## config.mk

```make
export PLATFORM = asap7
export DESIGN_NAME = teatris_controle_exibicao
export DESIGN_NICKNAME = d
export VERILOG_FILES = /design/src/rtl/teatris_pkg.sv /design/src/rtl/teatris_varredura.sv /design/src/rtl/teatris_controle_exibicao.sv
export SDC_FILE = /design/constraint.sdc
export NUM_CORES = 1
export LEC_CHECK = 0
export BUFFER_PORTS_ARGS = -buffer_cell BUFx2_ASAP7_75t_R
export CORE_UTILIZATION = 60
export CORNER = TC
export DETAILED_ROUTE_END_ITERATION = 6
export GPL_ROUTABILITY_DRIVEN = 0
export PLACE_DENSITY = 0.93
export SYNTH_ARGS = -nofsm -noshare
export SYNTH_HDL_FRONTEND = slang
export SYNTH_SLANG_ARGS = --single-unit
```

## constraint.sdc

```tcl
# times in ps, capacitances in fF
create_clock -name clock -period 710 [get_ports clock]
set_clock_uncertainty 5 [all_clocks]
set_input_delay 106.5 -clock clock [delete_from_list [all_inputs] [get_ports clock]]
set_output_delay 106.5 -clock clock [all_outputs]
set_load 2 [all_outputs]
```

## src/rtl/teatris_pkg.sv

```systemverilog
// Shared definitions for the Teatris display controller: FSM states, ROM address and map geometry.
package teatris_pkg;

  typedef enum logic [1:0] {
    JOGO    = 2'd0,
    CARREGA = 2'd1,
    PISCA   = 2'd2,
    FIM     = 2'd3
  } estado_t;

  localparam logic [3:0] ENDERECO_FIM = 4'd15;
  localparam int         N_LINHAS     = 8;
  localparam int         N_COLUNAS    = 8;
  localparam int         W_LINHA      = 3;

  // Row 0 lives in the top byte, so shift the wanted row up to [63:56].
  function automatic logic [N_COLUNAS-1:0] fatia_linha(input logic [63:0] mapa,
                                                       input logic [W_LINHA-1:0] linha);
    logic [63:0] w_desloc;
    w_desloc = mapa << {linha, 3'b000};
    return w_desloc[63:56];
  endfunction

endpackage

```

## src/rtl/teatris_varredura.sv

```systemverilog
// Free-running row scan: prescaler wraps every DIV_VARREDURA cycles and advances the row index.
module teatris_varredura
  import teatris_pkg::*;
#(
  parameter int DIV_VARREDURA = 1000
) (
  input  logic               clock,
  input  logic               reset_n,
  output logic [W_LINHA-1:0] r,
  output logic               tick,
  output logic               fim_quadro
);

  localparam logic [15:0] PRESC_MAX = 16'(DIV_VARREDURA - 1);

  logic [15:0]        r_presc;
  logic [W_LINHA-1:0] r_linha;

  assign tick       = (r_presc == PRESC_MAX);
  assign fim_quadro = tick && (r_linha == 3'd7);
  assign r          = r_linha;

  always_ff @(posedge clock or negedge reset_n) begin
    if (!reset_n) begin
      r_presc <= '0;
      r_linha <= '0;
    end else if (tick) begin
      r_presc <= '0;
      r_linha <= r_linha + 3'd1;
    end else begin
      r_presc <= r_presc + 16'd1;
    end
  end

endmodule

```

## src/rtl/teatris_controle_exibicao.sv

```systemverilog
// Display controller: live game map, then ROM game-over pattern fetched, blinked and held until restart.
// States: JOGO live map | CARREGA fetch ROM (2 cycles) | PISCA blink buffer | FIM steady buffer
module teatris_controle_exibicao
  import teatris_pkg::*;
#(
  parameter int DIV_VARREDURA = 1000,
  parameter int QUADROS_PISCA = 25,
  parameter int N_PISCAS      = 3
) (
  input  logic                 clock,
  input  logic                 reset_n,
  input  logic                 fim_jogo,
  input  logic                 reinicio,
  input  logic [63:0]          mapa_jogo,
  output logic [3:0]           rom_endereco,
  input  logic [63:0]          rom_padrao,
  output logic [N_LINHAS-1:0]  linhas,
  output logic [N_COLUNAS-1:0] colunas,
  output logic                 em_fim
);

  localparam logic [7:0] QUADRO_MAX = 8'(QUADROS_PISCA - 1);
  localparam logic [4:0] PISCA_MAX  = 5'(2 * N_PISCAS - 1);

  estado_t              r_estado;
  estado_t              w_estado_prox;
  logic                 r_em_fim;
  logic                 r_carga_seg;
  logic [63:0]          r_buffer;
  logic                 r_visivel;
  logic [7:0]           r_cnt_quadro;
  logic [4:0]           r_cnt_pisca;
  logic [N_LINHAS-1:0]  r_linhas;
  logic [N_COLUNAS-1:0] r_colunas;
  logic [63:0]          w_fonte;
  logic [W_LINHA-1:0]   w_linha;
  logic                 w_tick;
  logic                 w_fim_quadro;
  logic                 w_troca;
  logic                 w_fim_pisca;

  teatris_varredura #(.DIV_VARREDURA(DIV_VARREDURA)) u_varredura (
    .clock      (clock),
    .reset_n    (reset_n),
    .r          (w_linha),
    .tick       (w_tick),
    .fim_quadro (w_fim_quadro)
  );

  assign w_troca      = w_fim_quadro && (r_cnt_quadro == QUADRO_MAX);
  assign w_fim_pisca  = w_troca && (r_cnt_pisca == PISCA_MAX);
  assign rom_endereco = (r_estado == CARREGA) ? ENDERECO_FIM : 4'd0;
  assign linhas       = r_linhas;
  assign colunas      = r_colunas;
  assign em_fim       = r_em_fim;

  always_comb begin
    w_estado_prox = r_estado;
    w_fonte       = mapa_jogo;
    case (r_estado)
      JOGO: begin
        if (fim_jogo) w_estado_prox = CARREGA;
      end
      CARREGA: begin
        w_fonte = 64'h0;  // blank while the ROM is being read; PISCA also opens blank
        if (r_carga_seg) w_estado_prox = PISCA;
      end
      PISCA: begin
        w_fonte = r_visivel ? r_buffer : 64'h0;
        if (w_fim_pisca) w_estado_prox = FIM;
      end
      FIM: begin
        w_fonte = r_buffer;
        if (reinicio) w_estado_prox = JOGO;
      end
      default: w_estado_prox = JOGO;
    endcase
  end

  always_ff @(posedge clock or negedge reset_n) begin
    if (!reset_n) begin
      r_estado <= JOGO;
      r_em_fim <= 1'b0;
    end else begin
      r_estado <= w_estado_prox;
      r_em_fim <= (w_estado_prox != JOGO);
    end
  end

  always_ff @(posedge clock or negedge reset_n) begin
    if (!reset_n) begin
      r_carga_seg  <= 1'b0;
      r_buffer     <= '0;
      r_visivel    <= 1'b0;
      r_cnt_quadro <= '0;
      r_cnt_pisca  <= '0;
      r_linhas     <= 8'b0000_0001;
      r_colunas    <= '0;
    end else begin
      r_linhas  <= 8'd1 << w_linha;
      r_colunas <= fatia_linha(w_fonte, w_linha);
      case (r_estado)
        JOGO: r_carga_seg <= 1'b0;
        CARREGA: begin
          r_carga_seg <= 1'b1;
          if (r_carga_seg) begin
            r_buffer     <= rom_padrao;
            r_visivel    <= 1'b0;
            r_cnt_quadro <= '0;
            r_cnt_pisca  <= '0;
          end
        end
        PISCA: begin
          if (w_troca) begin
            r_cnt_quadro <= '0;
            r_visivel    <= ~r_visivel;
            r_cnt_pisca  <= r_cnt_pisca + 5'd1;
          end else if (w_fim_quadro) begin
            r_cnt_quadro <= r_cnt_quadro + 8'd1;
          end
        end
        default: ;
      endcase
    end
  end

endmodule

```

## asap7_excerpts/config.mk

```make
# Excerpt of asap7/config.mk
# A value set with ?= is a default, which the design's own settings replace.
export DONT_USE_CELLS          = *x1p*_ASAP7* *xp*_ASAP7*
export DONT_USE_CELLS          += SDF* ICG*
export IO_PLACER_H             ?= M4
export IO_PLACER_V             ?= M5
export MIN_ROUTING_LAYER       ?= M2
export MIN_CLK_ROUTING_LAYER   ?= M4
export MAX_ROUTING_LAYER       ?= M7
```

## asap7_excerpts/tech.lef

```lef
# Excerpt of asap7/lef/asap7_tech_1x_201209.lef
LAYER M1
  TYPE ROUTING ;
  DIRECTION VERTICAL ;
  PITCH 0.036 ;
  WIDTH 0.018 ;
END M1
LAYER M2
  TYPE ROUTING ;
  DIRECTION HORIZONTAL ;
  WIDTH 0.018 ;
  PITCH 0.045 0.036 ;
END M2
LAYER M3
  TYPE ROUTING ;
  DIRECTION VERTICAL ;
  PITCH 0.036 ;
  WIDTH 0.018 ;
END M3
LAYER M4
  TYPE ROUTING ;
  DIRECTION HORIZONTAL ;
  PITCH 0.048 ;
  WIDTH 0.024 ;
END M4
LAYER M5
  TYPE ROUTING ;
  DIRECTION VERTICAL ;
  PITCH 0.048 ;
  WIDTH 0.024 ;
END M5
LAYER M6
  TYPE ROUTING ;
  DIRECTION HORIZONTAL ;
  PITCH 0.064 ;
  WIDTH 0.032 ;
END M6
LAYER M7
  TYPE ROUTING ;
  DIRECTION VERTICAL ;
  PITCH 0.064 ;
  WIDTH 0.032 ;
  TYPE ROUTING ;
  DIRECTION VERTICAL ;
END M7
# Excerpt of asap7/lef/asap7sc7p5t_28_R_1x_220121a.lef
SITE asap7sc7p5t
  CLASS CORE ;
  SIZE 0.054 BY 0.270 ;
END asap7sc7p5t
```

## asap7_excerpts/setRC.tcl

```tcl
# Excerpt of asap7/setRC.tcl
# kohm/um and fF/um, for estimates until the routed wires are extracted.
set_layer_rc -layer M2 -resistance 4.62311E-02 -capacitance 1.84542E-01
set_layer_rc -layer M3 -resistance 3.63251E-02 -capacitance 1.53955E-01
set_layer_rc -layer M4 -resistance 2.03083E-02 -capacitance 1.89434E-01
set_layer_rc -layer M5 -resistance 1.93005E-02 -capacitance 1.71593E-01
set_layer_rc -layer M6 -resistance 1.18619E-02 -capacitance 1.76146E-01
set_layer_rc -layer M7 -resistance 1.25311E-02 -capacitance 1.47030E-01
set_wire_rc -signal -resistance 3.23151E-02 -capacitance 1.73323E-01
set_wire_rc -clock -resistance 5.13971E-02 -capacitance 1.44549E-01
```

## asap7_excerpts/cells.lib

```liberty
/* Excerpt of the cell library that the flow read, with its values unchanged. Cells: for some kinds
   of gate, the type with the most instances after synthesis (run 1). Some cells of the worst setup
   path after synthesis (run 1) are included. Delay tables are given for some arcs of that path, cut
   to the rows and columns near its slews and loads. Of an arc's conditions, only those that set its
   delay on the path are kept. All files have the units and conditions of the first. Everything else
   is left out. */
/* asap7/lib/NLDM/asap7sc7p5t_AO_RVT_TT_nldm_211120.lib.gz */
library (asap7sc7p5t_AO_RVT_TT_nldm_211120) {
  delay_model : table_lookup;
  capacitive_load_unit (1,ff);
  leakage_power_unit : "1pW";
  time_unit : "1ps";
  voltage_unit : "1V";
  input_threshold_pct_fall : 50;
  input_threshold_pct_rise : 50;
  nom_temperature : 25;
  nom_voltage : 0.7;
  output_threshold_pct_fall : 50;
  output_threshold_pct_rise : 50;
  slew_lower_threshold_pct_fall : 10;
  slew_lower_threshold_pct_rise : 10;
  slew_upper_threshold_pct_fall : 90;
  slew_upper_threshold_pct_rise : 90;
  operating_conditions (PVT_0P7V_25C) {
    process : 1;
    temperature : 25;
    voltage : 0.7;
  }
  cell (AO21x1_ASAP7_75t_R) {
    area : 0.08748;
    leakage_power () {
      value : 121.333;
    }
    pin (Y) {
      direction : output;
      function : "(A1 * A2) + (B)";
      max_capacitance : 46.08;
    }
    pin (A1) {
      direction : input;
      capacitance : 0.556025;
    }
    pin (A2) {
      direction : input;
      capacitance : 0.57002;
    }
    pin (B) {
      direction : input;
      capacitance : 0.570737;
    }
  }
}
/* asap7/lib/NLDM/asap7sc7p5t_INVBUF_RVT_TT_nldm_220122.lib.gz */
library (asap7sc7p5t_INVBUF_RVT_TT_nldm_211120) {
  cell (BUFx2_ASAP7_75t_R) {
    area : 0.0729;
    leakage_power () {
      value : 136.426;
    }
    pin (Y) {
      direction : output;
      function : "A";
      max_capacitance : 92.16;
    }
    pin (A) {
      direction : input;
      capacitance : 0.534279;
    }
  }
  cell (INVx1_ASAP7_75t_R) {
    area : 0.04374;
    leakage_power () {
      value : 51.1588;
    }
    pin (Y) {
      direction : output;
      function : "!A";
      max_capacitance : 46.08;
    }
    pin (A) {
      direction : input;
      capacitance : 0.619928;
    }
  }
}
/* asap7/lib/NLDM/asap7sc7p5t_SEQ_RVT_TT_nldm_220123.lib */
library (asap7sc7p5t_SEQ_RVT_TT_nldm_220123) {
  lu_table_template (delay_template_7x7) {
    variable_1 : input_net_transition;
    variable_2 : total_output_net_capacitance;
  }
  cell (DFFASRHQNx1_ASAP7_75t_R) {
    area : 0.37908;
    leakage_power () {
      value : 288.555;
    }
    pin (QN) {
      direction : output;
      function : "IQN";
      max_capacitance : 46.08;
      timing () {
        related_pin : "CLK";
        timing_sense : non_unate;
        timing_type : rising_edge;
        cell_fall (delay_template_7x7) {
          index_1 ("5, 10");
          index_2 ("2.88, 5.76, 11.52");
          values ( \
            "67.2161, 80.6453, 102.26", \
            "68.9454, 82.3745, 103.994" \
          );
        }
      }
    }
    pin (CLK) {
      direction : input;
      capacitance : 0.462899;
    }
    pin (D) {
      direction : input;
      capacitance : 0.561679;
    }
    pin (RESETN) {
      direction : input;
      capacitance : 0.73979;
    }
    pin (SETN) {
      direction : input;
      capacitance : 1.07945;
    }
    ff (IQN,IQNN) {
      clear : "!SETN";
      clocked_on : "CLK";
      next_state : "!D";
      preset : "!RESETN";
    }
  }
}
/* asap7/lib/NLDM/asap7sc7p5t_SIMPLE_RVT_TT_nldm_211120.lib.gz */
library (asap7sc7p5t_SIMPLE_RVT_TT_nldm_211120) {
  lu_table_template (delay_template_7x7_x1) {
    variable_1 : input_net_transition;
    variable_2 : total_output_net_capacitance;
  }
  cell (AND2x2_ASAP7_75t_R) {
    area : 0.08748;
    leakage_power () {
      value : 149.786;
    }
    pin (Y) {
      direction : output;
      function : "(A * B)";
      max_capacitance : 92.16;
    }
    pin (A) {
      direction : input;
      capacitance : 0.483326;
    }
    pin (B) {
      direction : input;
      capacitance : 0.526322;
    }
  }
  cell (OR3x1_ASAP7_75t_R) {
    area : 0.08748;
    pin (Y) {
      direction : output;
      function : "(A) + (B) + (C)";
      max_capacitance : 46.08;
      timing () {
        related_pin : "C";
        timing_sense : positive_unate;
        timing_type : combinational;
        cell_fall (delay_template_7x7_x1) {
          index_1 ("20, 40");
          index_2 ("0.72, 1.44, 2.88, 5.76, 11.52");
          values ( \
            "31.1625, 34.7543, 40.6799, 50.9759, 70.111", \
            "34.8504, 38.4776, 44.4442, 54.7112, 73.8859" \
          );
        }
      }
    }
    pin (A) {
      direction : input;
      capacitance : 0.591509;
    }
    pin (B) {
      direction : input;
      capacitance : 0.553062;
    }
    pin (C) {
      direction : input;
      capacitance : 0.553348;
    }
  }
  cell (OR4x1_ASAP7_75t_R) {
    area : 0.10206;
    pin (Y) {
      direction : output;
      function : "(A) + (B) + (C) + (D)";
      max_capacitance : 46.08;
      timing () {
        related_pin : "D";
        timing_sense : positive_unate;
        timing_type : combinational;
        cell_fall (delay_template_7x7_x1) {
          index_1 ("40, 80");
          index_2 ("0.72, 1.44, 2.88");
          values ( \
            "42.9612, 47.0284, 53.5922", \
            "47.8582, 52.0525, 58.8766" \
          );
        }
      }
    }
    pin (A) {
      direction : input;
      capacitance : 0.596175;
    }
    pin (B) {
      direction : input;
      capacitance : 0.551855;
    }
    pin (C) {
      direction : input;
      capacitance : 0.547777;
    }
    pin (D) {
      direction : input;
      capacitance : 0.567232;
    }
  }
  cell (OR5x1_ASAP7_75t_R) {
    area : 0.11664;
    pin (Y) {
      direction : output;
      function : "(A) + (B) + (C) + (D) + (E)";
      max_capacitance : 46.08;
      timing () {
        related_pin : "D";
        timing_sense : positive_unate;
        timing_type : combinational;
        cell_fall (delay_template_7x7_x1) {
          index_1 ("20, 40");
          index_2 ("2.88, 5.76, 11.52");
          values ( \
            "59.6515, 71.5095, 92.0576", \
            "63.1926, 75.0521, 95.6129" \
          );
        }
      }
    }
    pin (A) {
      direction : input;
      capacitance : 0.516661;
    }
    pin (B) {
      direction : input;
      capacitance : 0.469667;
    }
    pin (C) {
      direction : input;
      capacitance : 0.468006;
    }
    pin (D) {
      direction : input;
      capacitance : 0.468636;
    }
    pin (E) {
      direction : input;
      capacitance : 0.505944;
    }
  }
  cell (XOR2x2_ASAP7_75t_R) {
    area : 0.16038;
    pin (Y) {
      direction : output;
      function : "(A * !B) + (!A * B)";
      max_capacitance : 92.16;
      timing () {
        related_pin : "B";
        timing_sense : negative_unate;
        timing_type : combinational;
        when : "A";
        cell_rise (delay_template_7x7_x1) {
          index_1 ("10, 20, 40");
          index_2 ("1.44, 2.88, 5.76");
          values ( \
            "34.2749, 38.0655, 44.5554", \
            "37.7394, 41.5295, 48.0387", \
            "43.6157, 47.4716, 53.9766" \
          );
        }
      }
    }
    pin (A) {
      direction : input;
      capacitance : 0.920837;
    }
    pin (B) {
      direction : input;
      capacitance : 0.972031;
    }
  }
}
```

Yosys cells after proc, flatten, opt, wreduce, memory -nomap -nowiden
Cells that the tools add are included.
{"block": "word_totals", "reg_bits": 117, "output_inout_bits": 21, "inputBits": 132, "elab_cells": 58}
{"block": "classes", "n_addsub": 4, "n_eq_ne": 10, "reduce_logical": 10, "shifts": 2, "n_mux": 20, "bitwise_logic": 1}
{"cell": "one-hot mux 64 bit (3 select lines)", "count": 1}
{"cell": "two-way mux 64 bit", "count": 1}
{"cell": "left shift 64 x 6 -> 64 bit", "count": 1}
{"cell": "two-way mux 8 bit", "count": 3}
{"cell": "adder 16 x 1 -> 16 bit, second input constant", "count": 1}
{"cell": "equality test 16 x 10 -> 1 bit, second input constant", "count": 1}
{"cell": "two-way mux 16 bit", "count": 1}
{"cell": "one-hot mux 8 bit (2 select lines)", "count": 1}
{"cell": "two-way mux 5 bit", "count": 2}
{"cell": "one-hot mux 5 bit (2 select lines)", "count": 1}
{"cell": "adder 8 x 1 -> 8 bit, second input constant", "count": 1}
{"cell": "equality test 8 x 5 -> 1 bit, second input constant", "count": 1}
{"cell": "two-way mux 2 bit", "count": 4}
{"cell": "one-hot mux 2 bit (4 select lines)", "count": 1}
{"cell": "left shift 1 x 3 -> 8 bit, first input constant", "count": 1}
{"cell": "AND reduction 3 bit", "count": 2}
{"cell": "nonzero test 2 bit", "count": 3}
{"cell": "adder 5 x 1 -> 5 bit, second input constant", "count": 1}
{"cell": "equality test 5 x 3 -> 1 bit, second input constant", "count": 1}
{"cell": "equality test 2 bit, second input constant", "count": 2}
{"cell": "two-way mux 4 bit", "count": 1}
{"cell": "!= test 2 bit, second input constant", "count": 2}
{"cell": "one-hot mux 1 bit (2 select lines)", "count": 2}
{"cell": "adder 3 x 1 -> 3 bit, second input constant", "count": 1}
{"cell": "other kinds (8)", "count": 11}

Longest topological paths before layout
Gate-level depths: netlist (run 1).
{"block": "logic_depth", "ltp_word": 7, "mapped_depth": 7, "depth_no_buf": 5}

By module
A second synthesis (run 1) with hierarchy kept.
{"block": "hier_totals", "cells_unflattened": 657, "hier_area_um2": 92.714}
{"module": "teatris_controle_exibicao", "area_per_inst_um2": 79.286, "instances": 1, "cells_per_inst": 578, "seq_area_each_um2": 37.150}
{"module": "teatris_varredura", "area_per_inst_um2": 13.428, "instances": 1, "cells_per_inst": 79, "seq_area_each_um2": 7.203}

Least setup slack after synthesis (run 1)
Ideal clock, no wire load.
{"block": "synth_timing", "path_kind": "register to register", "from": "reg u_varredura.r_presc[3]", "to": "reg u_varredura.r_presc[15]", "required_ps": 686.1, "stages_incl_launch_ff": 6, "setup_time_ps": 18.9, "arrival_ps": 295.9, "path_slack_ps": 390.2, "path_buffers": 0, "synth_period_minus_slack_ps": 319.8, "cell_sequence": "DFFASRHQNx1 -> OR5x1 -> OR4x1 -> OR3x1 -> OR3x1 -> XOR2x2"}
{"block": "synth_between", "elab_chain_len": 2, "elab_cells_between_ends": 3, "cone_classes": "1 x add/sub; 1 x eq/ne; 1 x mux"}
{"item": "start: declaration", "line": "teatris_varredura.sv:16", "text": "logic [15:0] r_presc;"}
{"item": "start signal: assignment", "line": "teatris_varredura.sv:31", "text": "r_presc <= r_presc + 16'd1;"}
{"item": "adder 16 x 1 -> 16 bit / equality test 16 x 10 -> 1 bit (equally long branches)", "line": "teatris_varredura.sv:31, teatris_varredura.sv:19"}
{"item": "two-way mux 16 bit *", "line": "teatris_varredura.sv:27", "text": "end else if (tick) begin"}
Mark *: on every way between the ends. The rest lies on a longest branch, timed or not.
A chain may end at the register's enable or synchronous reset.

Worst setup path after layout (run 1)
{"block": "layout_timing", "from": "reg r_estado[1]", "to": "reg r_buffer[44]"}
{"block": "layout_between", "elab_chain_len": 2}
{"item": "start: declaration", "line": "teatris_controle_exibicao.sv:25", "text": "estado_t r_estado;"}
{"item": "start signal: assignment", "line": "teatris_controle_exibicao.sv:85", "text": "r_estado <= w_estado_prox;"}
{"item": "equality test 2 x 1 -> 1 bit", "line": "teatris_controle_exibicao.sv:102", "text": "case (r_estado)"}
{"item": "AND reduction 2 bit (no source line)"}
{"item": "end signal: assignment", "line": "teatris_controle_exibicao.sv:107", "text": "r_buffer <= rom_padrao;"}
{"item": "end: declaration", "line": "teatris_controle_exibicao.sv:29", "text": "logic [63:0] r_buffer;"}
Every way passes these cells.

Use of the excerpt's cells after synthesis (run 1)
{"lib_cell": "DFFASRHQNx1", "count": 117, "area_um2": 44.352}
{"lib_cell": "INVx1", "count": 87, "area_um2": 3.805}
{"lib_cell": "AO21x1", "count": 84, "area_um2": 7.348}
{"lib_cell": "AND2x2", "count": 73, "area_um2": 6.386}
{"lib_cell": "BUFx2", "count": 46, "area_um2": 3.353}
{"lib_cell": "OR3x1", "count": 19, "area_um2": 1.662}
{"lib_cell": "OR4x1", "count": 11, "area_um2": 1.123}
{"lib_cell": "XOR2x2", "count": 6, "area_um2": 0.962}
{"lib_cell": "OR5x1", "count": 3, "area_um2": 0.350}
{"lib_cell": "other types (24)", "count": 190, "area_um2": 21.549}
{"lib_cell": "total", "count": 636, "area_um2": 90.892}

Slew, load and delay along the worst setup path after synthesis (run 1)
Ideal clock, no wire load.
{"block": "synth_path_start", "path_kind": "register to register", "launch_clk_at_ps": 0.0}
{"lib_cell": "DFFASRHQNx1", "arc": "CLK -> QN", "edges": "rise -> fall", "input_slew_ps": 0.0, "fanout": 4, "load_cap_fF": 3.03, "cell_delay_ps": 66.2, "out_arrival_ps": 66.2}
{"lib_cell": "OR5x1", "arc": "D -> Y", "edges": "fall -> fall", "input_slew_ps": 39.1, "fanout": 7, "load_cap_fF": 4.22, "cell_delay_ps": 68.6, "out_arrival_ps": 134.7}
{"lib_cell": "OR4x1", "arc": "D -> Y", "edges": "fall -> fall", "input_slew_ps": 40.4, "fanout": 3, "load_cap_fF": 2.47, "cell_delay_ps": 51.8, "out_arrival_ps": 186.5}
{"lib_cell": "OR3x1", "arc": "C -> Y", "edges": "fall -> fall", "input_slew_ps": 26.2, "fanout": 4, "load_cap_fF": 3.00, "cell_delay_ps": 42.3, "out_arrival_ps": 228.8}
{"lib_cell": "OR3x1", "arc": "C -> Y", "edges": "fall -> fall", "input_slew_ps": 27.4, "fanout": 1, "load_cap_fF": 0.96, "cell_delay_ps": 33.8, "out_arrival_ps": 262.5}
{"lib_cell": "XOR2x2", "arc": "B -> Y", "edges": "fall -> rise", "input_slew_ps": 14.2, "fanout": 1, "load_cap_fF": 0.56, "cell_delay_ps": 33.4, "out_arrival_ps": 295.9}
{"block": "synth_capture", "arrival_ps": 295.9, "required_ps": 686.1, "path_slack_ps": 390.2}

==> results.json, run 1 <==
{
  "drt_first_iter_violations": 219,
  "pre_cts_ws_ps": 255.2,
  "placement.io_buffers": 152,
  "m3RoutedLength_um": 1067,
  "fin_crit_sh_pct": 65.61,
  "postCtsHoldBufs": 0,
  "synthArstFlopShare_pct": 100.0,
  "highest_layer": "M5",
  "clock.fmax_mhz": 2147,
  "via_count": 7298,
  "routedWlPerCell_um": 2.204,
  "vias_per_cell": 7.424,
  "grt.total_usage_pct": 12.90,
  "relative_slew_slack_pct": 17.55,
  "final.hold.worst_slack_ps": 36.35,
  "power.density_cell_area_mw_per_mm2": 7353,
  "global_route.overflow_total": 0,
  "h-tree-depth": 4,
  "setup_violations": 0,
  "buffer_cell_driving_the_clock_tree_root": "BUFx4_ASAP7_75t_R",
  "synthTopCellsByArea": "DFFASRHQNx1_ASAP7_75t_R 49%, AO21x1_ASAP7_75t_R 8.1%, AND2x2_ASAP7_75t_R 7.0%, AO32x1_ASAP7_75t_R 6.3%, INVx1_ASAP7_75t_R 4.2%",
  "nets": 1012,
  "placement_rows": 45,
  "synth.distinct_cells": 33,
  "diode_insertion_count_for_antenna_repair": 0,
  "seq_area_um2": 44.35,
  "power_mw": 0.8231,
  "floorplan.core_area_um2": 148.9,
  "boundaryPins": 153,
  "path_max_fanout": 58,
  "drc": 0,
  "run_status": "finished, final reports clean",
  "finalCoreUtilization_pct": 75.16,
  "crit_path_start_kind": "flop",
  "postRouteAntennaNets": 0,
  "floorplan_die_height_um": 14.31,
  "synthCells": 636,
  "area_used_by_multi_input_combinational_logic_um2": 39.16,
  "layout-drive-gt1-share_pct": 34.15,
  "final.min_clock_period_ps": 465.8,
  "vdd_ir_drop_max_uv": 2726,
  "routed_wl_um": 2167,
  "tritoncts": "done",
  "die-area_um2": 204.7,
  "worst_ep_required_time_ps": 767,
  "tritoncts_num_sinks": 117,
  "max_cap_viol_count": 0,
  "clk_latency_ps": 84,
  "power.static_leakage_nw": 79.60,
  "worst_slew_pin_slew_ps": 263.9,
  "yosys_warnings": 1,
  "cts_repair_resize_count": 0,
  "yosys.area.top_type": "DFFASRHQNx1_ASAP7_75t_R",
  "fillCellCount": 692,
  "drt_first_pass_iters": 4,
  "critical_path_arrival_ps": 523,
  "yosysSeqAreaShare_pct": 48.80,
  "grt_pass1_wl_um": 3363,
  "clk_pin_slew_ps": 14,
  "dominantRegCellSynth": "DFFASRHQNx1_ASAP7_75t_R",
  "drt-m2-wl_um": 615,
  "setup_slack_ps": 244.2,
  "cts_setup_buffers": 0,
  "grt_max_degree": 66,
  "cts_buffers": 17,
  "final-max-slew-violation-count": 0,
  "min_path_type": "in2async",
  "area_delta_synth_final_pct": 23.16,
  "grt_setup_unrepaired": "no",
  "syn_area_per_cell_um2": 0.1429,
  "cts_buffer_depth": 2,
  "initial_core_util_pct": 61.03,
  "number_of_storage_elements_in_the_synthesis_netlist": 117,
  "post-synth-top-area-fraction_pct": 48.80,
  "worst-setup-path-type": "reg2reg",
  "cp-end-kind": "flop",
  "dp.final_hpwl_um": 1545,
  "grt_pass1_vias": 6566,
  "hold_viol_final": 0,
  "die_width_um": 14.31,
  "fin_setup_tns_ps": 0,
  "syn-cell-area_um2": 90.89,
  "route.m4.wl_um": 372
}
==> placed cells by master (no fill, tap or decap), types with 4 or more instances in the layout <==
cell type,instances
BUFx3_ASAP7_75t_R,6
AO222x2_ASAP7_75t_R,5
AO21x1_ASAP7_75t_R,84
AO32x1_ASAP7_75t_R,49
DFFASRHQNx1_ASAP7_75t_R,117
OAI21x1_ASAP7_75t_R,13
OR4x1_ASAP7_75t_R,11
TIEHIx1_ASAP7_75t_R,117
NAND2x1_ASAP7_75t_R,17
NOR2x1_ASAP7_75t_R,25
BUFx10_ASAP7_75t_R,21
AO22x1_ASAP7_75t_R,11
INVx4_ASAP7_75t_R,5
INVx1_ASAP7_75t_R,87
OR3x1_ASAP7_75t_R,19
AND2x2_ASAP7_75t_R,73
AND3x1_ASAP7_75t_R,14
OA21x2_ASAP7_75t_R,10
BUFx2_ASAP7_75t_R,152
OR2x2_ASAP7_75t_R,10
XOR2x2_ASAP7_75t_R,6
AOI21x1_ASAP7_75t_R,4
AO221x1_ASAP7_75t_R,9
==> cells by family after synthesis <==
kind of cell,after synthesis,synth area share (%)
AOI/OAI and AO/OA,198,24.13
xor gates and xnor gates,9,1.588
buffers and inverters,135,8.069
DFF,117,48.80
other,1,0.04812
and+or+nand+nor,176,17.37
==> synth_stat cells, drive strengths merged (4+ instances only) <==
cell type  number
DFFASRHQN     117
OR4            11
AO32           49
AO22           11
AO222           5
OA21           10
OR2            10
AOI21           4
NOR2           25
AND2           73
INV            87
OAI21          13
XOR2            6
NAND2          17
AND3           14
AO221           9
BUF            48
AO21           84
OR3            19
==> worst paths after layout <==
kind / startpoint / endpoint / slack [ps] / cells after the start
max: r_estado[1] / r_buffer[44] / 244 / 4
min reg2reg: u_varredura.r_presc[0] / u_varredura.r_presc[0] / 57 / 0
min in group clock: rom_padrao[46] / r_buffer[46] / 40 / 2
max in group asynchronous: reset_n / u_varredura.r_presc[9] / 486 / 2
max reg2reg: r_estado[1] / r_buffer[44] / 244 / 4
min: reset_n / r_buffer[61] / 36 / 1
==> sequential cells by signal, summed over array words and instances, names as in the netlist <==
| register | flops |
|---|---|
| r_buffer | 64 |
| u_varredura.r_presc | 16 |
| colunas | 8 |
| linhas | 8 |
| r_cnt_quadro | 8 |
| r_cnt_pisca | 5 |
| u_varredura.r | 3 |
| r_estado | 2 |
| em_fim | 1 |
| r_carga_seg | 1 |
| r_visivel | 1 |
==> final cells by class <==
class	count	area share, %
inverter	87	3.399
multi-input combinational	383	34.98
clock buffer	24	4.142
tie	117	4.572
sequential	117	39.62
timing repair buffer	157	10.30
tap	90	2.344
clock inverter	8	0.6382
==> metal layers <==
layer	global-route usage (%)	up-vias
M4	4.226	116
M2	28.96	3810
M7	0	-
M5	4.843	0
M6	0	0
M1	-	2580
M3	25.54	792
==> report_power, final <==
| part | switching (mW) | total [mW] | internal [mW] |
|---|---|---|---|
| sequential | 0.0342 | 0.284 | 0.250 |
| clock | 0.0858 | 0.225 | 0.139 |
| combinational | 0.164 | 0.314 | 0.150 |
| total | 0.284 | 0.823 | 0.539 |
==> through the flow <==
stage	instance area (µm²)	cells
after CTS	111.9	983
after floorplan	95.97	752
after detailed placement	106.6	951
after global placement	106.6	951
after global routing	111.9	983
final	111.9	983
==> worst max-delay path: stages, from the launching register on <==
cell and delay (ps):
DFFASRHQNx1_ASAP7_75t_R 165, AND3x1_ASAP7_75t_R 101, BUFx3_ASAP7_75t_R 86, AND2x2_ASAP7_75t_R 44, AO21x1_ASAP7_75t_R 17
(Power assumes the default switching activity.)
==> inputs of run 2 (changes only) <==
--- a/config.mk
+++ b/config.mk
@@ -6,11 +6,11 @@
 export NUM_CORES = 1
 export LEC_CHECK = 0
 export BUFFER_PORTS_ARGS = -buffer_cell BUFx2_ASAP7_75t_R
-export CORE_UTILIZATION = 60
+export CORE_UTILIZATION = 50
 export CORNER = TC
 export DETAILED_ROUTE_END_ITERATION = 6
 export GPL_ROUTABILITY_DRIVEN = 0
-export PLACE_DENSITY = 0.93
+export PLACE_DENSITY = 0.84
 export SYNTH_ARGS = -nofsm -noshare
 export SYNTH_HDL_FRONTEND = slang
 export SYNTH_SLANG_ARGS = --single-unit
==> constraint.sdc (replaced) <==
# times in ps, capacitances in fF
create_clock -name clock -period 380 [get_ports clock]
set_clock_uncertainty 5 [all_clocks]
set_input_delay 57 -clock clock [delete_from_list [all_inputs] [get_ports clock]]
set_output_delay 57 -clock clock [all_outputs]
set_load 2 [all_outputs]
==> run 2 against run 1 <==
Effect of this change:
- via count fell by 0.45%
- die area rose by 17%
- count of clock-buffer cells in the layout fell by 2
- combinational power rose by 94%
- final cell count rose by 4.1%
- highest routed layer unchanged
==> results.json, run 2 (synthesis gave the netlist of run 1 again) <==
{
  "run_status": "finished, final reports clean",
  "cts_buffer_depth": 2,
  "layout-drive-gt1-share_pct": 36.43,
  "die_width_um": 15.48,
  "fin_crit_sh_pct": 87.73,
  "drt_first_pass_iters": 4,
  "vdd_ir_drop_max_uv": 4045,
  "grt_max_degree": 60,
  "routed_wl_um": 2149,
  "grt.total_usage_pct": 10.92,
  "clock.fmax_mhz": 3000,
  "via_count": 7265,
  "drt-m2-wl_um": 716,
  "clk_pin_slew_ps": 15,
  "final-max-slew-violation-count": 0,
  "final_common_cell": "BUFx2_ASAP7_75t_R",
  "setup_violations": 0,
  "detailed_place.area_um2": 107.8,
  "vias_per_cell": 7.102,
  "clk_latency_ps": 84,
  "grt_setup_unrepaired": "no",
  "m3RoutedLength_um": 1012,
  "global_route.overflow_total": 0,
  "dp.final_hpwl_um": 1590,
  "area_delta_synth_final_pct": 25.95,
  "critical_path_arrival_ps": 390,
  "cts_buffers": 17,
  "largest_register_ff_count": 64,
  "floorplan_die_height_um": 15.48,
  "max_flop_register": "r_buffer",
  "die-area_um2": 239.7,
  "route.m4.wl_um": 339,
  "placement_rows": 49,
  "cp-end-kind": "flop",
  "buffer_cell_driving_the_clock_tree_root": "BUFx4_ASAP7_75t_R",
  "grt_pass1_wl_um": 3343,
  "hold_viol_final": 0,
  "boundaryPins": 153,
  "postRouteAntennaNets": 0,
  "postCtsHoldBufs": 16,
  "floorplan.core_area_um2": 177.9,
  "fin_setup_tns_ps": 0,
  "power.density_cell_area_mw_per_mm2": 13320,
  "grt_pass1_vias": 6547,
  "h-tree-depth": 4,
  "worst_slew_pin_slew_ps": 150.6,
  "crit_path_start_kind": "flop",
  "final.min_clock_period_ps": 333.4,
  "nets": 1044,
  "diode_insertion_count_for_antenna_repair": 0,
  "worst_ep_required_time_ps": 436,
  "cts_repair_resize_count": 0,
  "design_area_um2": 114.5,
  "tritoncts": "done",
  "drc": 0,
  "min_path_type": "in2reg",
  "most_frequent_cells_in_the_layout": "177 x BUFx2_ASAP7_75t_R, 117 x DFFASRHQNx1_ASAP7_75t_R, 117 x TIEHIx1_ASAP7_75t_R, 87 x INVx1_ASAP7_75t_R, 84 x AO21x1_ASAP7_75t_R",
  "power.static_leakage_nw": 82.38,
  "largestRegisters": "r_buffer: 64 flops, u_varredura.r_presc: 16 flops",
  "max_cap_viol_count": 0,
  "tritoncts_num_sinks": 117,
  "worst-setup-path-type": "reg2reg",
  "placement.io_buffers": 152,
  "routedWlPerCell_um": 2.101,
  "power_mw": 1.525,
  "path_max_fanout": 9,
  "drt_first_iter_violations": 247,
  "relative_slew_slack_pct": 52.95,
  "initial_core_util_pct": 51.09,
  "cts_setup_buffers": 0
}
==> run 2: path summary, 6_finish.rpt <==
kind | start | endpoint | slack [ps] | cells after the start
worst max-delay path | u_varredura.r_presc[0] | r_cnt_pisca[2] | 47 | 5
worst min-delay path | rom_padrao[51] | r_buffer[51] | 4 | 3
worst max register to register | u_varredura.r_presc[0] | r_cnt_pisca[2] | 47 | 5
worst min register to register | u_varredura.r_presc[0] | u_varredura.r_presc[0] | 57 | 0
max in group asynchronous | reset_n | u_varredura.r_presc[3] | 245 | 4
min in group asynchronous | reset_n | r_buffer[26] | 13 | 3
==> run 2: metrics by stage <==
step / util (%) / instances / hold WS [ps] / worst slack (ps)
2_1_floorplan: - / 752 / 25.33 / 60.16
3_3_place_gp: 60.58 / 967 / 51.86 / 46.74
3_5_place_dp: 60.58 / 967 / 53.29 / 44.67
4_1_cts: 64.03 / 1015 / 1.171 / 46.77
5_1_grt: 64.36 / 1023 / 0.06842 / 38.54
6_report: 64.36 / 1023 / 3.728 / 46.63
==> run 2: worst max-delay path, cell delays in order (launching register included) <==
cell and delay [ps]:
DFFASRHQNx1_ASAP7_75t_R 76, OR3x1_ASAP7_75t_R 50, OR4x1_ASAP7_75t_R 47, OR4x1_ASAP7_75t_R 72, OR4x1_ASAP7_75t_R 51, OAI21x1_ASAP7_75t_R 9
==> run 2: power breakdown <==
| part | internal [mW] | total, mW | switching (mW) |
|---|---|---|---|
| Combinational | 0.289 | 0.610 | 0.321 |
| Clock | 0.233 | 0.394 | 0.161 |
| Sequential | 0.467 | 0.522 | 0.0544 |
| Total | 0.989 | 1.52 | 0.536 |
==> run 2: metal layers <==
layer | track usage, % | vias up | part of all wire (%)
M6 | 0 | 0 | 0
M3 | 20.51 | 667 | 47
M4 | 4.302 | 71 | 16
M7 | 0 | - | 0
M2 | 25.88 | 3883 | 33
M1 | - | 2644 | -
M5 | 3.306 | 0 | 3.7
==> run 2: area by class of cell <==
type | count | area (µm²)
fillers | 883 | 63.41
flip-flops and latches | 117 | 44.35
clock inverters | 10 | 0.8456
multi-input cells | 383 | 39.16
clock buffers | 22 | 4.126
inverters | 87 | 3.805
repair buffers | 189 | 14.22
well taps | 98 | 2.858
tie cells | 117 | 5.118
==> inputs of run 3 (changes only) <==
--- a/config.mk
+++ b/config.mk
@@ -6,7 +6,9 @@
 export NUM_CORES = 1
 export LEC_CHECK = 0
 export BUFFER_PORTS_ARGS = -buffer_cell BUFx2_ASAP7_75t_R
-export CORE_UTILIZATION = 50
+export CELL_PAD_IN_SITES_DETAIL_PLACEMENT = 2
+export CELL_PAD_IN_SITES_GLOBAL_PLACEMENT = 2
+export CORE_UTILIZATION = 33
 export CORNER = TC
 export DETAILED_ROUTE_END_ITERATION = 6
 export GPL_ROUTABILITY_DRIVEN = 0
==> run 3 against run 2 <==
Effect of this change:
- die area rose by 44%
- largest power group unchanged
- critical path depth did not move
- final cell count rose by 2.8%
- sequential share of layout area fell by 0.39 points
- combinational power rose by 2%
- non-clock buffer count rose by 5
- wire length rose by 21%
- highest routed layer unchanged
- total power rose by 1.1%
- maximum frequency fell by 0.83%
- clock power rose by 1%
- first-iteration DRC count fell by 12%
==> results.json, run 3 (synthesis gave the netlist of run 1 again) <==
{
  "run_status": "finished, final reports clean",
  "min_path_type": "in2reg",
  "crit_path_start_kind": "flop",
  "setup_violations": 0,
  "drt-m2-wl_um": 981,
  "tritoncts": "done",
  "final_common_cell": "BUFx2_ASAP7_75t_R",
  "power_mw": 1.542,
  "final.hold.worst_slack_ps": 5.160,
  "area_delta_synth_final_pct": 27.22,
  "routedWlPerCell_um": 2.473,
  "m3RoutedLength_um": 1271,
  "fin_setup_tns_ps": 0,
  "h-tree-depth": 4,
  "relative_slew_slack_pct": 54.77,
  "power.static_leakage_nw": 83.14,
  "nets": 1049,
  "max_cap_viol_count": 0,
  "clk_pin_slew_ps": 16,
  "die-area_um2": 345.8,
  "die_width_um": 18.60,
  "postRouteAntennaNets": 0,
  "initial_core_util_pct": 33.40,
  "worst_slew_pin_slew_ps": 144.7,
  "cts_setup_buffers": 0,
  "cp-end-kind": "flop",
  "buffer_cell_driving_the_clock_tree_root": "BUFx4_ASAP7_75t_R",
  "setup_slack_ps": 43.84,
  "final-max-slew-violation-count": 0,
  "tritoncts_num_sinks": 117,
  "placement.io_buffers": 152,
  "fin_crit_sh_pct": 88.46,
  "floorplan.core_area_um2": 272.2,
  "placement_rows": 61,
  "drt_first_iter_violations": 217,
  "detailed_place.area_um2": 108.7,
  "cts_buffer_depth": 2,
  "vias_per_cell": 6.887,
  "largestRegisters": "r_buffer: 64 flops, u_varredura.r_presc: 16 flops",
  "drt_first_pass_iters": 4,
  "grt.total_usage_pct": 9.188,
  "stdcell_count": 1052,
  "drc": 0,
  "worst_ep_required_time_ps": 436,
  "max_flop_register": "r_buffer",
  "grt_pass1_wl_um": 3918,
  "grt_max_degree": 60,
  "finalCoreUtilization_pct": 42.49,
  "final.min_clock_period_ps": 336.2,
  "pre_cts_ws_ps": 42.79,
  "highest_layer": "M5",
  "path_max_fanout": 9,
  "area_used_by_multi_input_combinational_logic_um2": 39.16,
  "critical_path_arrival_ps": 392,
  "placed_cells_incl_taps": 994,
  "cts_repair_resize_count": 0,
  "power.density_cell_area_mw_per_mm2": 13340,
  "global_route.overflow_total": 0,
  "most_frequent_cells_in_the_layout": "178 x BUFx2_ASAP7_75t_R, 117 x DFFASRHQNx1_ASAP7_75t_R, 117 x TIEHIx1_ASAP7_75t_R, 87 x INVx1_ASAP7_75t_R, 84 x AO21x1_ASAP7_75t_R",
  "largest_register_ff_count": 64,
  "cts_buffers": 17,
  "floorplan_die_height_um": 18.60,
  "clk_latency_ps": 84,
  "clock.fmax_mhz": 2975,
  "diode_insertion_count_for_antenna_repair": 0,
  "grt_setup_unrepaired": "no",
  "layout-drive-gt1-share_pct": 36.77,
  "rrSetupSlack_ps": 44,
  "grt_pass1_vias": 7129,
  "design_area_um2": 115.6,
  "routed_wl_um": 2602,
  "dp.final_hpwl_um": 1924,
  "seq_area_um2": 44.35,
  "via_count": 7245,
  "worst-setup-path-type": "reg2reg",
  "hold_viol_final": 0,
  "vdd_ir_drop_max_uv": 5073,
  "fillCellCount": 1729,
  "boundaryPins": 153,
  "route.m4.wl_um": 241
}
run 3: cell count changes in the layout (fill, tap and decap cells not counted):
| cell | before | now |
|---|---|---|
| INVx4_ASAP7_75t_R | 6 | 1 |
| INVx5_ASAP7_75t_R | 1 | 5 |
| BUFx3_ASAP7_75t_R | 10 | 13 |
| INVx6_ASAP7_75t_R | 0 | 3 |
| BUFx10_ASAP7_75t_R | 19 | 18 |
| BUFx2_ASAP7_75t_R | 177 | 178 |
run 3: worst max-delay path, cell delays in order, from the launching register on:
cell	delay, ps
DFFASRHQNx1_ASAP7_75t_R	77
OR3x1_ASAP7_75t_R	50
OR4x1_ASAP7_75t_R	47
OR4x1_ASAP7_75t_R	73
OR4x1_ASAP7_75t_R	50
OAI21x1_ASAP7_75t_R	9
run 3: worst paths after layout:
path / endpoint / cells past startpoint / from
max: r_cnt_pisca[2] / 5 / u_varredura.r_presc[0]
min: r_buffer[20] / 3 / rom_padrao[20]
max reg2reg: r_cnt_pisca[2] / 5 / u_varredura.r_presc[0]
min reg2reg: u_varredura.r_presc[0] / 0 / u_varredura.r_presc[0]
max in group asynchronous: r_buffer[40] / 4 / reset_n
min in group asynchronous: r_buffer[59] / 3 / reset_n
run 3: repair_timing:
item | in CTS | in global routing
endpoints found under the hold margin | 51 | 12
hold buffers | 16 | 10
setup endpoints to repair | 0 | 0
run 3: layer usage:
layer  vias to the layer above  GRT usage, %
M7                           -             0
M6                           0             0
M5                           0         3.016
M4                          99         2.717
M3                         452         18.64
M2                        4040         20.72
M1                        2654             -
run 3: cell type report:
cell class              instances  share of cell area (%)
flip-flops and latches        117                   38.36
multi-input cells             383                   33.87
repair buffers                194                   12.65
tie cells                     117                   4.426
clock buffers                  20                   3.329
inverters                      87                   3.291
well taps                     122                   3.077
clock inverters                12                   1.009
run 3: report_power, final:
| part | total [mW] | internal, mW | switching (mW) |
|---|---|---|---|
| Combinational | 0.620 | 0.291 | 0.329 |
| Clock | 0.398 | 0.226 | 0.173 |
| Sequential | 0.524 | 0.467 | 0.0569 |
| Total | 1.54 | 0.984 | 0.558 |
